`src/rtl/dmem_access_unit.sv`:
```
// Load/store engine between the CPU mem stage and a word-wide, async-read/sync-write data memory.
// Sub-word stores are done as read-modify-write; loads are lane-selected and extended here.
module dmem_access_unit #(
    parameter int MEM_DEPTH   = 16384,
    parameter bit CHECK_ALIGN = 1'b1
) (
    input  logic        clk,
    input  logic        reset,
    // Handshake: a request transfers on a posedge where req_valid && req_ready; the
    // requester holds it stable until then. resp_valid is a single-cycle completion pulse.
    input  logic        req_valid,
    output logic        req_ready,
    input  logic        req_write,
    input  logic [2:0]  req_funct3,
    input  logic [31:0] req_addr,
    input  logic [31:0] req_wdata,
    output logic        resp_valid,
    output logic [31:0] resp_rdata,
    output logic        resp_error,
    output logic [31:0] mem_addr,
    output logic [31:0] mem_din,
    output logic        mem_read,
    output logic        mem_write,
    input  logic [31:0] mem_dout,
    output logic [2:0]  dbg_state
);

    typedef enum logic [2:0] {
        S_IDLE   = 3'd0,
        S_LOAD   = 3'd1,
        S_RMW_RD = 3'd2,
        S_STORE  = 3'd3,
        S_ERR    = 3'd4,
        S_RESP   = 3'd5
    } state_t;

    localparam logic [33:0] ADDR_LIMIT = 34'(MEM_DEPTH) * 34'd4;

    state_t      state, state_next;
    logic [2:0]  funct3_q;
    logic [31:0] addr_q;
    logic [31:0] wdata_q;
    logic [31:0] merge_q;

    logic        accept;
    logic        req_err;
    logic [31:0] req_addr_eff;
    logic [7:0]  lane_byte;
    logic [15:0] lane_half;
    logic [31:0] load_value;
    logic [31:0] store_word;

    assign accept    = req_valid && req_ready;
    assign dbg_state = state;

    // Request decode: error classification and, when alignment is not enforced, address trimming.
    always_comb begin
        req_err      = 1'b0;
        req_addr_eff = req_addr;
        if (req_funct3 == 3'b011 || req_funct3 == 3'b110 || req_funct3 == 3'b111)
            req_err = 1'b1;
        if (req_write && req_funct3[2])
            req_err = 1'b1;
        if (CHECK_ALIGN) begin
            if (req_funct3[1:0] == 2'b01 && req_addr[0])
                req_err = 1'b1;
            if (req_funct3 == 3'b010 && req_addr[1:0] != 2'b00)
                req_err = 1'b1;
        end else begin
            if (req_funct3[1:0] == 2'b01)
                req_addr_eff[0] = 1'b0;
            if (req_funct3 == 3'b010)
                req_addr_eff[1:0] = 2'b00;
        end
        if ({2'b00, req_addr} >= ADDR_LIMIT)
            req_err = 1'b1;
    end

    always_comb begin
        lane_byte = mem_dout[{addr_q[1:0], 3'b000} +: 8];
        lane_half = mem_dout[{addr_q[1], 4'b0000} +: 16];
        case (funct3_q)
            3'b000:  load_value = {{24{lane_byte[7]}}, lane_byte};
            3'b100:  load_value = {24'd0, lane_byte};
            3'b001:  load_value = {{16{lane_half[15]}}, lane_half};
            3'b101:  load_value = {16'd0, lane_half};
            default: load_value = mem_dout;
        endcase
    end

    // SW writes wdata directly; SB/SH patch their lane into the word read in RMW_RD.
    always_comb begin
        store_word = merge_q;
        case (funct3_q[1:0])
            2'b00:   store_word[{addr_q[1:0], 3'b000} +: 8] = wdata_q[7:0];
            2'b01:   store_word[{addr_q[1], 4'b0000} +: 16] = wdata_q[15:0];
            default: store_word = wdata_q;
        endcase
    end

    always_ff @(posedge clk) begin
        if (reset)
            state <= S_IDLE;
        else
            state <= state_next;
    end

    always_comb begin
        state_next = state;
        req_ready  = 1'b0;
        resp_valid = 1'b0;
        mem_read   = 1'b0;
        mem_write  = 1'b0;
        mem_addr   = 32'd0;
        mem_din    = 32'd0;
        case (state)
            S_IDLE: begin
                req_ready = ~reset;
                if (accept) begin
                    if (req_err)
                        state_next = S_ERR;
                    else if (!req_write)
                        state_next = S_LOAD;
                    else if (req_funct3 == 3'b010)
                        state_next = S_STORE;
                    else
                        state_next = S_RMW_RD;
                end
            end
            S_LOAD: begin
                mem_read   = ~reset;
                mem_addr   = {addr_q[31:2], 2'b00};
                state_next = S_RESP;
            end
            S_RMW_RD: begin
                mem_read   = ~reset;
                mem_addr   = {addr_q[31:2], 2'b00};
                state_next = S_STORE;
            end
            S_STORE: begin
                mem_write  = ~reset;
                mem_addr   = {addr_q[31:2], 2'b00};
                mem_din    = store_word;
                state_next = S_RESP;
            end
            S_ERR: begin
                state_next = S_RESP;
            end
            S_RESP: begin
                resp_valid = ~reset;
                state_next = S_IDLE;
            end
            default: begin
                state_next = S_IDLE;
            end
        endcase
    end

    // Response fields update on the edge into RESP and then hold until the next response.
    always_ff @(posedge clk) begin
        if (reset) begin
            funct3_q   <= 3'd0;
            addr_q     <= 32'd0;
            wdata_q    <= 32'd0;
            merge_q    <= 32'd0;
            resp_rdata <= 32'd0;
            resp_error <= 1'b0;
        end else begin
            if (accept) begin
                funct3_q <= req_funct3;
                addr_q   <= req_addr_eff;
                wdata_q  <= req_wdata;
            end
            case (state)
                S_LOAD: begin
                    resp_rdata <= load_value;
                    resp_error <= 1'b0;
                end
                S_RMW_RD: begin
                    merge_q <= mem_dout;
                end
                S_STORE: begin
                    resp_rdata <= 32'd0;
                    resp_error <= 1'b0;
                end
                S_ERR: begin
                    resp_rdata <= 32'd0;
                    resp_error <= 1'b1;
                end
                default: begin
                end
            endcase
        end
    end

endmodule

```
`config.mk`:
```
export PLATFORM = ihp-sg13g2
export DESIGN_NAME = dmem_access_unit
export DESIGN_NICKNAME = d
export VERILOG_FILES = /design/src/rtl/dmem_access_unit.sv
export SDC_FILE = /design/constraint.sdc
export NUM_CORES = 1
export LEC_CHECK = 0
export BUFFER_PORTS_ARGS = -buffer_cell sg13g2_buf_2
export CAP_MARGIN = 10
export CORE_MARGIN = 25
export CORE_UTILIZATION = 49
export CTS_CLUSTER_SIZE = 7
export DETAILED_ROUTE_END_ITERATION = 16
export PLACE_DENSITY = 0.82
export SYNTH_ARGS = -nofsm -noshare
export SYNTH_HDL_FRONTEND = slang
export SYNTH_SLANG_ARGS = --single-unit
```
`constraint.sdc`:
```
create_clock -name clk -period 1.2 [get_ports clk]
set_clock_uncertainty 0.2 [all_clocks]
set_input_delay 0.18 -clock clk [delete_from_list [all_inputs] [get_ports clk]]
set_output_delay 0.18 -clock clk [all_outputs]
set_load 0.05 [all_outputs]
```
# Word-level counts from Yosys, hierarchy flattened
# Cells that the tools add are included.
# W data, S select, Z words.
[totals] elab_cells=71 in_bits=103 ff_bits=135
[op_classes] n_mux=22 order_cmp=1 n_eq_ne=15 bitwise=1 addsub=2 reduce_logical=17 shift=6
[ops] cell="$pmux W32 S2" n=2
[ops] cell="$pmux W32 S4" n=1
[ops] cell="$bwmux W32" n=2
[ops] cell="$mux W32" n=2
[ops] cell="$ge A32 B17 Y1 const B" n=1
[ops] cell="$shift A16 B7 Y32 const A" n=1
[ops] cell="$shift A8 B7 Y32 const A" n=1
[ops] cell="$shiftx A16 B7 Y32" n=1
[ops] cell="$shiftx A32 B6 Y16" n=1
[ops] cell="$shiftx A32 B6 Y8" n=1
[ops] cell="$shiftx A8 B7 Y32" n=1
[ops] cell="$eq A3 B3 Y1 const B" n=6
[ops] cell="$neg A5 Y7" n=2
[ops] cell="$eq A3 B2 Y1 const B" n=4
[ops] cell="$mux W1" n=10
[ops] cell="$pmux W3 S3" n=1
[ops] cell="$eq A3 B1 Y1 const B" n=2
[ops] cell="$logic_not A3 Y1" n=2
[ops] cell="$mux W3" n=2
[ops] cell="$reduce_bool A2 Y1" n=3
[ops] cell="$reduce_or A2 Y1" n=3
[ops] cell="$reduce_or A3 Y1" n=2
[ops] cell="$eq A2 B1 Y1 const B" n=2
[ops] cell="$logic_and A1 B1 Y1" n=4
[ops] cell="other kinds (6)" n=7

# Logic depth before layout (Yosys ltp)
# Gate-level depths: netlist of run 1.
[logic_depth] ltp_word=11 mapped_depth=9

# Worst setup path after synthesis of run 1
# Ideal clock, no wire load.
[synth_timing] kind="register -> register" from="reg state[2] (netlist: dbg_state[2])" to="reg addr_q[0]" required_ns=0.877 n_path_buf=4 path_slack_ns=-0.879 stages_incl_launch_ff=8 t_arrival_ns=1.755 path_cell_list="dfrbpq_1 -> buf_2 -> nor4_1 -> and2_1 -> buf_4 -> buf_8 -> buf_2 -> o21ai_1"
[synth_via] elab_chain_len=3
[synth_rtl] element="from (decl)" line_no="39" source="state_t state, state_next;"
[synth_rtl] element="from (signal assigned)" line_no="105" source="state <= state_next;"
[synth_rtl] element="$logic_not A3 Y1" line_no="116" source="case (state)"
[synth_rtl] element="$mux W1" line_no="116"
[synth_rtl] element="net req_ready" line_no="12" source="output logic req_ready,"
[synth_rtl] element="$logic_and A1 B1 Y1" line_no="53" source="assign accept = req_valid && req_ready;"
[synth_rtl] element="to (signal assigned)" line_no="171" source="addr_q <= req_addr_eff;"
[synth_rtl] element="to (decl)" line_no="41" source="logic [31:0] addr_q;"
# The timed path passes the listed nets, and every way through them passes these cells.
# A chain may end at the register's enable or synchronous reset.

# Final worst setup path of run 1
[layout_timing] from="reg funct3_q[0]" to="out mem_din[24]"
[layout_via] elab_chain_len=3 word_cells_on_any_way=4 classes_between="eq/ne: 1; mux: 2; reduce/logical: 1"
[layout_rtl] element="from (decl)" line_no="40" source="logic [2:0] funct3_q;"
[layout_rtl] element="from (signal assigned)" line_no="170" source="funct3_q <= req_funct3;"
[layout_rtl] element="$eq A2 B1 Y1 / $logic_not A2 Y1 (equally long branches)" line_no="94" source="case (funct3_q[1:0])"
[layout_rtl] element="$pmux W32 S2 *" line_no="94"
[layout_rtl] element="$mux W32 *" line_no="116"
[layout_rtl] element="to (decl)" line_no="21" source="output logic [31:0] mem_din,"
# Every way passes the cells marked *; elsewhere a longest branch is shown, timed or not.

==> results of run 1 <==
-- cell usage after synthesis --
| master | count | area [sq um] |
|---|---|---|
| buf_2 | 24 | 217.7 |
| mux2_1 | 11 | 199.6 |
| and2_1 | 40 | 362.9 |
| inv_1 | 4 | 21.77 |
| a22oi_1 | 39 | 423.1 |
| tielo | 1 | 7.258 |
| o21ai_1 | 76 | 689.5 |
| nand2_1 | 193 | 1401 |
| xnor2_1 | 2 | 29.03 |
| nor2b_1 | 13 | 117.9 |
| buf_1 | 45 | 326.6 |
| buf_8 | 3 | 70.76 |
| a221oi_1 | 33 | 479.0 |
| and3_1 | 2 | 25.40 |
| nor2_2 | 2 | 21.77 |
| nor2_1 | 15 | 108.9 |
| a21oi_1 | 73 | 662.3 |
| or3_1 | 1 | 12.70 |
| nor4_1 | 7 | 76.20 |
| nor3_1 | 13 | 117.9 |
| nand3_1 | 8 | 72.58 |
| dfrbpq_1 | 135 | 6613 |
| nand3b_1 | 1 | 12.70 |
| buf_4 | 4 | 58.06 |
| a21o_1 | 10 | 127.0 |
| nand2b_1 | 68 | 616.9 |
| buf_16 | 1 | 45.36 |
| inv_2 | 1 | 7.258 |
| or2_1 | 2 | 18.14 |
| tiehi | 1 | 7.258 |
| a21oi_2 | 1 | 14.52 |
-- report_power, final --
group | switching (uW) | internal (uW) | total (uW)
clock network | 2090 | 3980 | 6070
logic | 1810 | 1680 | 3490
registers | 242 | 6540 | 6780
total | 4150 | 12200 | 16300
-- worst max-delay path, cell delays in order (launching register included) --
cell,delay [ns]
dfrbpq_2,0.20
buf_8,0.08
nor2_2,0.03
and3_2,0.15
a221oi_1,0.33
a21oi_2,0.19
buf_8,0.13
-- routing by layer --
metal	part of all wire, %	wire length (microns)	vias up	global-route usage (%)
Metal1	-	-	4176	-
Metal2	44	31330	5260	44.09
Metal3	33	23450	1540	20.26
Metal4	21	15120	98	4.792
Metal5	0.81	571	-	0
-- state kept, by name (all words and copies together), names as in the netlist --
register	flops
dbg_state	3
merge_q	32
wdata_q	32
addr_q	32
resp_error	1
funct3_q	3
resp_rdata	32
-- final cells by class --
type	count	area [sq um]
Tie cell	137	994.3
Fill cell	314	896.3
Sequential cell	135	6626
Multi-Input combinational cell	610	6677
Clock buffer	49	1504
Clock inverter	7	38.10
Inverter	5	52.62
Timing Repair Buffer	560	8892
-- logic make-up (layout without fill, tap and decap cells) --
logic type | after synthesis | count (layout)
AND/OR/NAND/NOR | 365 | 365
AO/OA/AOI/OAI | 232 | 232
flip-flops | 135 | 135
buffers and inverters | 82 | 621
multiplexers | 11 | 11
other | 2 | 137
XOR/XNOR | 2 | 2
-- metrics by stage --
step / hold WS (ns) / util, % / cell area, sq um
global placement: 0.07229 / 68.16 / 17510
floorplan: 0.07557 / - / 14770
detailed placement: 0.07430 / 68.16 / 17510
global route: 0.02079 / 96.51 / 24780
CTS: 0.009629 / 89.83 / 23070
finish: 0.04371 / 96.51 / 24780
-- path summary, 6_finish.rpt --
kind                      start              to  slack, ns
hold reg to reg   resp_rdata[8]   resp_rdata[8]       0.09
hold / removal    req_funct3[0]     funct3_q[0]       0.04
setup reg to reg    funct3_q[0]  resp_rdata[22]      -0.63
setup / recovery    funct3_q[0]     mem_din[24]      -0.68
-- what timing repair did --
action,in CTS,in global routing
setup buffers,35,57
gates cloned,0,0
setup endpoints to repair,193,203
resized for setup,314,195
pin swaps,94,133
hold buffers,102,13
hold endpoints to repair,132,15
==> qor.yml, run 1 <==
status: "complete, but fails checks"
violations: "max-fanout violations, negative setup slack"
clock_path_buffers: 3
ys_warn_count: 1
rsz0062_at_grt: "yes"
crit_required_ns: 0.82
worstHoldPathCells: 4
die_x_microns: 212.7
fin_setup_tns_ns: -74.25
cp_max_fo: 8
dr.pass1.iters: 5
grt_pass1_vias: 9539
p_leak_uw: 0.4501
final_nets: 1601
muxShareOfSynthArea_pct: 1.539
final_hold_viol_count: 0
initial_core_util_pct: 50.49
synth_compound_area_share_pct: 18.48
drtAntennaViolNets: 0
drcViolationCount: 0
avgViaCountPerCell: 7.368
maxSlewViolCount: 0
drt_iter0_markers: 1671
core_sq_um: 25680
die-area_sq_um: 45230
clkSinkCount: 135
grt_pass1_wl_microns: 81140
criticalPathCategory: "reg2out"
post-place-ws_ns: -0.2197
tritoncts: "done"
drv_fanout: 1
post_synth.cell_area_avg_sq_um: 15.64
worst_slack_ns: -0.6788
worst-slew-pin-transition_ns: 0.3357
cts_root_buf: "buf_8"
hold_path.class: "in2reg"
n_antenna_cell: 0
cts_buffers: 49
wl_microns: 70480
taps: 0
setup_violations: 203
drv_cap: 0
worstPathArrival_ns: 1.50
syn_to_final_growth_pct: 91.16
htree_num_levels: 5
finalPower_uw: 16340
clock_latency_ns: 0.38
io_pins: 207
mostFrequentLayoutCell: "buf_2"
ys_ff_latch: 135
dp_cells: 1274
period_share_pct: 156.6
synth-xor-area-share_pct: 0.2239
p_per_area_nw_per_um2: 659.5
routedWlPerCell_microns: 46.89
drive_gt1_share_pct: 44.11
ir_drop_mv: 12.35
grtUsageTotal_pct: 16.47
clk_pin_slew_worst_paths_ns: 0.03
cp-end-kind: "output pin"
place.detailed.hpwl_microns: 30230
grt_max_degree: 17
stdcell_count: 1503
port_buffers: 204
relSlewSlack_pct: 86.61
gp_congestion: 0.5879
antenna_found_initial: 0
synth_comb_area_leader: "simple AND/OR/NAND/NOR gates"
startpoint_type: "flip-flop"
fmax_mhz: 532.3
dr_total_vias: 11070
synth_cell_types: 31
yosys.area_share.simple_pct: 22.87
syn_inst: 829
period_needed_ns: 1.879
syn_area_sq_um: 12970
synth_seq_area_share_pct: 51.01
fp-row-count: 42
final_cell_mix: "buf_2 (162), buf_8 (156), tiehi (135)"
overflow: 0
die_y_microns: 212.7
rr_worst_depth: 12
No activity file was read; power rests on OpenSTA's default activity.
==> run 2, diff against run 1 <==
--- a/config.mk
+++ b/config.mk
@@ -12,6 +12,7 @@
 export CTS_CLUSTER_SIZE = 7
 export DETAILED_ROUTE_END_ITERATION = 16
 export PLACE_DENSITY = 0.82
+export REMOVE_ABC_BUFFERS = 1
 export SYNTH_ARGS = -nofsm -noshare
 export SYNTH_HDL_FRONTEND = slang
 export SYNTH_SLANG_ARGS = --single-unit
==> run 2 against run 1 <==
Against the previous run:
- core utilization rose by 1.9 points
- sequential share of layout area decreased by 0.51 points
- largest power group unchanged
- maximum frequency is 4.3% lower
- first-iteration DRC count is essentially flat
- worst setup slack got worse by 0.085 ns
- die area unchanged
- sequential cell count is the same
- sequential power about the same
- critical path depth rose by 2
- highest routed layer unchanged
- cell area increased by 1.9%
- the run still ends with max-fanout violations, negative setup slack unresolved
==> qor.yml, run 2 (synthesis gave the netlist of run 1 again) <==
die-area_sq_um: 45230  # unchanged
port_buffers: 204  # unchanged
period_share_pct: 163.7  # was 156.6%
cp-end-kind: "output pin"  # unchanged
grt_pass1_wl_microns: 81480  # was 81,140 microns
pwr-share-clk_pct: 36.3  # was 37.2%
period_needed_ns: 1.964  # was 1.879 ns
cts_root_buf: "buf_8"  # unchanged
rsz0062_at_grt: "yes"  # unchanged
p_per_area_nw_per_um2: 657.3  # was 659.5 nW/um^2
clkSinkCount: 135  # unchanged
gp_congestion: 0.5880  # was 0.5879
p_int_uw: 12440  # was 12,200 uW
dr.pass1.iters: 5  # unchanged
cts_buffers: 49  # unchanged
criticalPathCategory: "reg2out"  # unchanged
place.detailed.hpwl_microns: 28150  # was 30,230 microns
final_nets: 1603  # was 1,601
worst_slack_ns: -0.7641  # was -0.6788 ns
syn_to_final_growth_pct: 94.86  # was 91.16%
fp-row-count: 42  # unchanged
ir_drop_mv: 15.89  # was 12.35 mV
clock_path_buffers: 3  # unchanged
clock_latency_ns: 0.38  # about the same
setup_violations: 203  # unchanged
core_sq_um: 25680  # unchanged
cp_max_fo: 6  # was 8
antenna_found_initial: 0  # unchanged
worst-slew-pin-transition_ns: 0.3075  # was 0.3357 ns
drtAntennaViolNets: 0  # unchanged
combPwrFrac_pct: 23.0  # was 21.4%
utilization_pct: 98.38  # was 96.51%
die_x_microns: 212.7  # unchanged
wl_microns: 71890  # was 70,480 microns
worstPathArrival_ns: 1.58  # was 1.50 ns
startpoint_type: "flip-flop"  # unchanged
dr_total_vias: 11180  # was 11,070
grt_pass1_vias: 9527  # was 9,539
n_antenna_cell: 0  # unchanged
finalPower_uw: 16610  # was 16,340 uW
die_y_microns: 212.7  # unchanged
avgViaCountPerCell: 7.431  # was 7.368
relSlewSlack_pct: 87.74  # was 86.61%
p_leak_uw: 0.4625  # was 0.4501 uW
drv_fanout: 1  # unchanged
fill_cells: 158  # was 314
violations: "max-fanout violations, negative setup slack"  # unchanged
grtUsageTotal_pct: 16.47  # about the same
drt_iter0_markers: 1670  # was 1,671
switching_share_pct: 25.11  # was 25.37%
io_pins: 207  # unchanged
fmax_mhz: 509.2  # was 532.3 MHz
maxSlewViolCount: 0  # unchanged
final_hold_viol_count: 0  # unchanged
hold_path.class: "in2reg"  # unchanged
initial_core_util_pct: 50.49  # unchanged
drive_gt1_share_pct: 43.59  # was 44.11%
tritoncts: "done"  # unchanged
pwr-share-seq_pct: 40.7  # was 41.5%
status: "complete, but fails checks"  # unchanged
drcViolationCount: 0  # unchanged
routedWlPerCell_microns: 47.77  # was 46.89 microns
drv_cap: 0  # unchanged
p_sw_uw: 4170  # was 4146 uW
htree_num_levels: 5  # unchanged
grt_max_degree: 17  # unchanged
clk_pin_slew_worst_paths_ns: 0.03  # about the same
crit_required_ns: 0.82  # about the same
overflow: 0  # unchanged
final_cell_mix: "buf_8 (166), buf_2 (157), tiehi (135)"  # was buf_2 (162), buf_8 (156), tiehi (135)
mostFrequentLayoutCell: "buf_8"  # was buf_2
taps: 0  # unchanged
==> run 2: cell type report <==
type                    instances  area (sq um)  share of cell area, %
repair buffers                562          9404                  37.22
multi-input cells             610          6644                  26.30
flip-flops and latches        135          6626                  26.23
clock buffers                  49          1504                  5.953
tie cells                     137         994.3                  3.935
inverters                       5         54.43                 0.2154
clock inverters                 7         38.10                 0.1508
==> run 2: path summary, 6_finish.rpt <==
kind	start	endpoint	slack, ns	depth (start not counted)
max	funct3_q[0]	mem_din[24]	-0.76	8
min	req_addr[28]	dbg_state[1]	0.002	6
max reg2reg	dbg_state[1]	addr_q[24]	-0.52	11
min reg2reg	addr_q[28]	addr_q[28]	0.12	2
==> run 2: timing repair <==
| action | in CTS | in global routing |
|---|---|---|
| gates cloned | 0 | 0 |
| endpoints found under the hold margin | 135 | 17 |
| endpoints found under the setup margin | 200 | 203 |
| gates resized for setup | 458 | 171 |
| hold buffers | 102 | 15 |
| setup buffers | 39 | 45 |
| pin swaps | 116 | 96 |
==> run 2: worst max-delay path, cell delays in order, from the launching register on <==
cell	delay (ns)
dfrbpq_2	0.21
buf_8	0.08
nor2_2	0.10
and3_2	0.21
buf_8	0.10
buf_1	0.09
a221oi_1	0.13
a21oi_2	0.16
buf_8	0.13
==> run 2: metal layers <==
layer	wire, microns	vias up	GRT usage [%]	share of wire, %
Metal3	24730	1644	20.33	34
Metal2	30470	5309	45.02	42
Metal1	-	4179	-	-
Metal4	16390	51	3.742	23
Metal5	300	-	0	0.42
==> run 2: stage by stage <==
stage          hold slack [ns]  area [sq um]  TNS (ns)  setup slack (ns)  cells
6_report              0.001766         25270    -83.73           -0.7641   1505
5_1_grt               -0.03618         25270    -92.48           -0.8050   1505
4_1_cts                0.08138         23950    -45.95           -0.4796   1475
3_5_place_dp           0.07781         17170    -20.64           -0.2950   1283
3_3_place_gp           0.07423         17160    -16.70           -0.1886   1282
2_1_floorplan          0.03272         13230   -234.24            -2.046    887
==> run 2: power by group through the flow <==
stage | logic (uW) | clock network [uW] | registers [uW]
after global routing | 3900 | 6150 | 6780
after floorplan | 740 | 0 | 6870
after global placement | 1910 | 0 | 6720
final | 3820 | 6020 | 6770
after CTS | 2980 | 5680 | 6700
after detailed placement | 1950 | 0 | 6730
==> run 3, diff against run 2 <==
--- a/config.mk
+++ b/config.mk
@@ -8,10 +8,10 @@
 export BUFFER_PORTS_ARGS = -buffer_cell sg13g2_buf_2
 export CAP_MARGIN = 10
 export CORE_MARGIN = 25
-export CORE_UTILIZATION = 49
+export CORE_UTILIZATION = 58
 export CTS_CLUSTER_SIZE = 7
 export DETAILED_ROUTE_END_ITERATION = 16
-export PLACE_DENSITY = 0.82
+export PLACE_DENSITY = 0.85
 export REMOVE_ABC_BUFFERS = 1
 export SYNTH_ARGS = -nofsm -noshare
 export SYNTH_HDL_FRONTEND = slang
==> constraint.sdc (replaced) <==
create_clock -name clk -period 2.5 [get_ports clk]
set_clock_uncertainty 0.2 [all_clocks]
set_input_delay 0.375 -clock clk [delete_from_list [all_inputs] [get_ports clk]]
set_output_delay 0.375 -clock clk [all_outputs]
set_load 0.05 [all_outputs]
==> run 3 against run 2 <==
Against the previous run:
- the run ends with max-fanout violations unresolved
- largest cell class is now sequential cells
- critical endpoint is now mem_din[25]
- critical path depth fell by 1
- sequential power down 53%
- via count shrank 30%
- non-clock buffer count fell by 179
- combinational power is 78% lower
- total power shrank 59%
- register-to-register slack improved by 1.2 ns
- sequential share of layout area grew 9.2 points
==> qor.yml, run 3 (synthesis gave the netlist of run 1 again) <==
status: "complete, but fails checks"  # unchanged
violations: "max-fanout violations"  # was max-fanout violations, negative setup slack
criticalPathCategory: "reg2out"  # unchanged
n_antenna_cell: 0  # unchanged
cts_root_buf: "buf_8"  # unchanged
final_nets: 1424  # was 1,603
startpoint: "dbg_state[1]"  # was funct3_q[0]
worstPathArrival_ns: 1.73  # was 1.58 ns
cts_setup_buffers: 0  # was 39
regToRegEndpoint: "wdata_q[18]"  # was addr_q[24]
worst-slew-pin-transition_ns: 0.3878  # was 0.3075 ns
cp-end-kind: "output pin"  # unchanged
gp_congestion: 0.5869  # was 0.5880
hold_path.class: "in2reg"  # unchanged
clock_path_buffers: 3  # unchanged
grt_pass1_wl_microns: 55960  # was 81,480 microns
dp_cells: 1187  # was 1,283
ir_drop_mv: 7.117  # was 15.89 mV
io_pins: 207  # unchanged
final_cell_mix: "buf_2 (206), nand2_1 (193), dfrbpq_1 (135), tiehi (135), buf_1 (93)"  # was buf_8 (166), buf_2 (157), tiehi (135)
period_needed_ns: 2.308
startpoint_type: "flip-flop"  # unchanged
drv_cap: 0  # unchanged
dr.pass1.iters: 5  # unchanged
cts_buffers: 49  # unchanged
syn_to_final_growth_pct: 44.09  # was 94.86%
worst_slack_ns: 0.1915  # was -0.7641 ns
grt_max_degree: 17  # unchanged
rrSetupSlack_ns: 0.68  # was -0.52 ns
maxSlewViolCount: 0  # unchanged
crit_required_ns: 1.92  # was 0.82 ns
avgViaCountPerCell: 5.934  # was 7.431
rsz0062_at_grt: "no"  # was yes
p_per_area_nw_per_um2: 363.4  # was 657.3 nW/um^2
stdcell_count: 1326  # was 1,505
drtAntennaViolNets: 0  # unchanged
antenna_found_initial: 0  # unchanged
hold_start: "mem_dout[26]"  # was req_addr[28]
drv_fanout: 1  # unchanged
final_area_sq_um: 18680  # was 25,270 sq um
initial_core_util_pct: 59.11  # was 50.49%
drcViolationCount: 0  # unchanged
mostFrequentLayoutCell: "buf_2"  # was buf_8
taps: 0  # unchanged
htree_num_levels: 5  # unchanged
cp_max_fo: 8  # was 6
wl_microns: 37750  # was 71,890 microns
p_leak_uw: 0.3671  # was 0.4625 uW
clkSinkCount: 135  # unchanged
clk_pin_slew_worst_paths_ns: 0.03  # about the same
grt_pass1_vias: 7839  # was 9,527
port_buffers: 204  # unchanged
dr_total_vias: 7869  # was 11,180
dpl-instance-area_sq_um: 15790  # was 17,170 sq um
post-place-ws_ns: 0.6320  # was -0.2950 ns
core_sq_um: 21940  # was 25,680 sq um
final_hold_viol_count: 0  # unchanged
crit_end: "mem_din[25]"  # was mem_din[24]
overflow: 0  # unchanged
period_share_pct: 92.34
die_y_microns: 199.5  # was 212.7 microns
relSlewSlack_pct: 84.54  # was 87.74%
routedWlPerCell_microns: 28.47  # was 47.77 microns
die-area_sq_um: 39810  # was 45,230 sq um
rr_worst_depth: 7  # was 11
cts_resized: 0  # was 458
setup_violations: 0  # was 203
tritoncts: "done"  # unchanged
fmax_mhz: 433.2
rr_startpoint: "dbg_state[2]"  # was dbg_state[1]
drive_gt1_share_pct: 19.61  # was 43.59%
drt_iter0_markers: 792  # was 1,670
grtUsageTotal_pct: 12.50  # was 16.47%
place.detailed.hpwl_microns: 26820  # was 28,150 microns
clock_latency_ns: 0.37  # was 0.38 ns
fill_cells: 762  # was 158
fp-row-count: 39  # was 42
die_x_microns: 199.5  # was 212.7 microns
run 3: cell types whose count changed in the layout (fill, tap and decap cells not counted), sizes merged:
cell	previous run	this run
dlygate4sd3	100	83
dlygate4sd2	3	0
buf	508	349
run 3: critical path, cell delays in order (launching register included):
cell and delay (ns):
dfrbpq_1 0.25, inv_1 0.13, nor2_1 0.11, nand2_1 0.23, buf_1 0.21, buf_1 0.16
a21oi_1 0.11, buf_2 0.18
run 3: layout make-up:
cell class	instances	area (sq um)	area share, %
Timing Repair Buffer	383	3914	20.95
Multi-Input combinational cell	610	5590	29.92
Inverter	5	29.03	0.1554
Clock inverter	7	38.10	0.2039
Clock buffer	49	1504	8.051
Sequential cell	135	6613	35.40
Tie cell	137	994.3	5.322
run 3: worst min-delay path by stage:
stage / end / slack [ns] / depth (start not counted)
after global placement: resp_rdata[14] / 0.07 / 2
final: merge_q[26] / 0.02 / 3
after floorplan: merge_q[16] / 0.07 / 2
after CTS: merge_q[12] / 0.0008 / 3
after global routing: merge_q[26] / 0.0004 / 3
after detailed placement: resp_rdata[15] / 0.08 / 2
run 3: per-layer routing:
metal / track usage, % / up-vias / routed length, microns
Metal4: 0.6628 / 16 / 2691
Metal2: 32.46 / 3611 / 19190
Metal5: 0.08872 / - / 153
Metal1: - / 3816 / -
Metal3: 18.40 / 426 / 15710
run 3: timing repair:
action,4_1_cts,5_1_grt
hold endpoints to repair,80,3
hold buffers,80,3
setup endpoints to repair,0,0
run 3: through the flow:
step | utilization [%] | TNS, ns | total power [uW] | hold slack (ns)
after detailed placement | 71.96 | 0 | 3962 | 0.08475
after CTS | 84.95 | 0 | 6737 | 0.0007515
after global placement | 71.96 | 0 | 3942 | 0.07394
after floorplan | - | -47.84 | 3655 | 0.07118
after global routing | 85.17 | 0 | 6986 | 0.0003644
final | 85.17 | 0 | 6790 | 0.02108
run 3: report_power, final:
part | internal (uW) | total, uW | switching [uW]
clock | 1900 | 2730 | 823
combinational | 319 | 850 | 531
sequential | 3140 | 3210 | 77.2
total | 5360 | 6790 | 1430
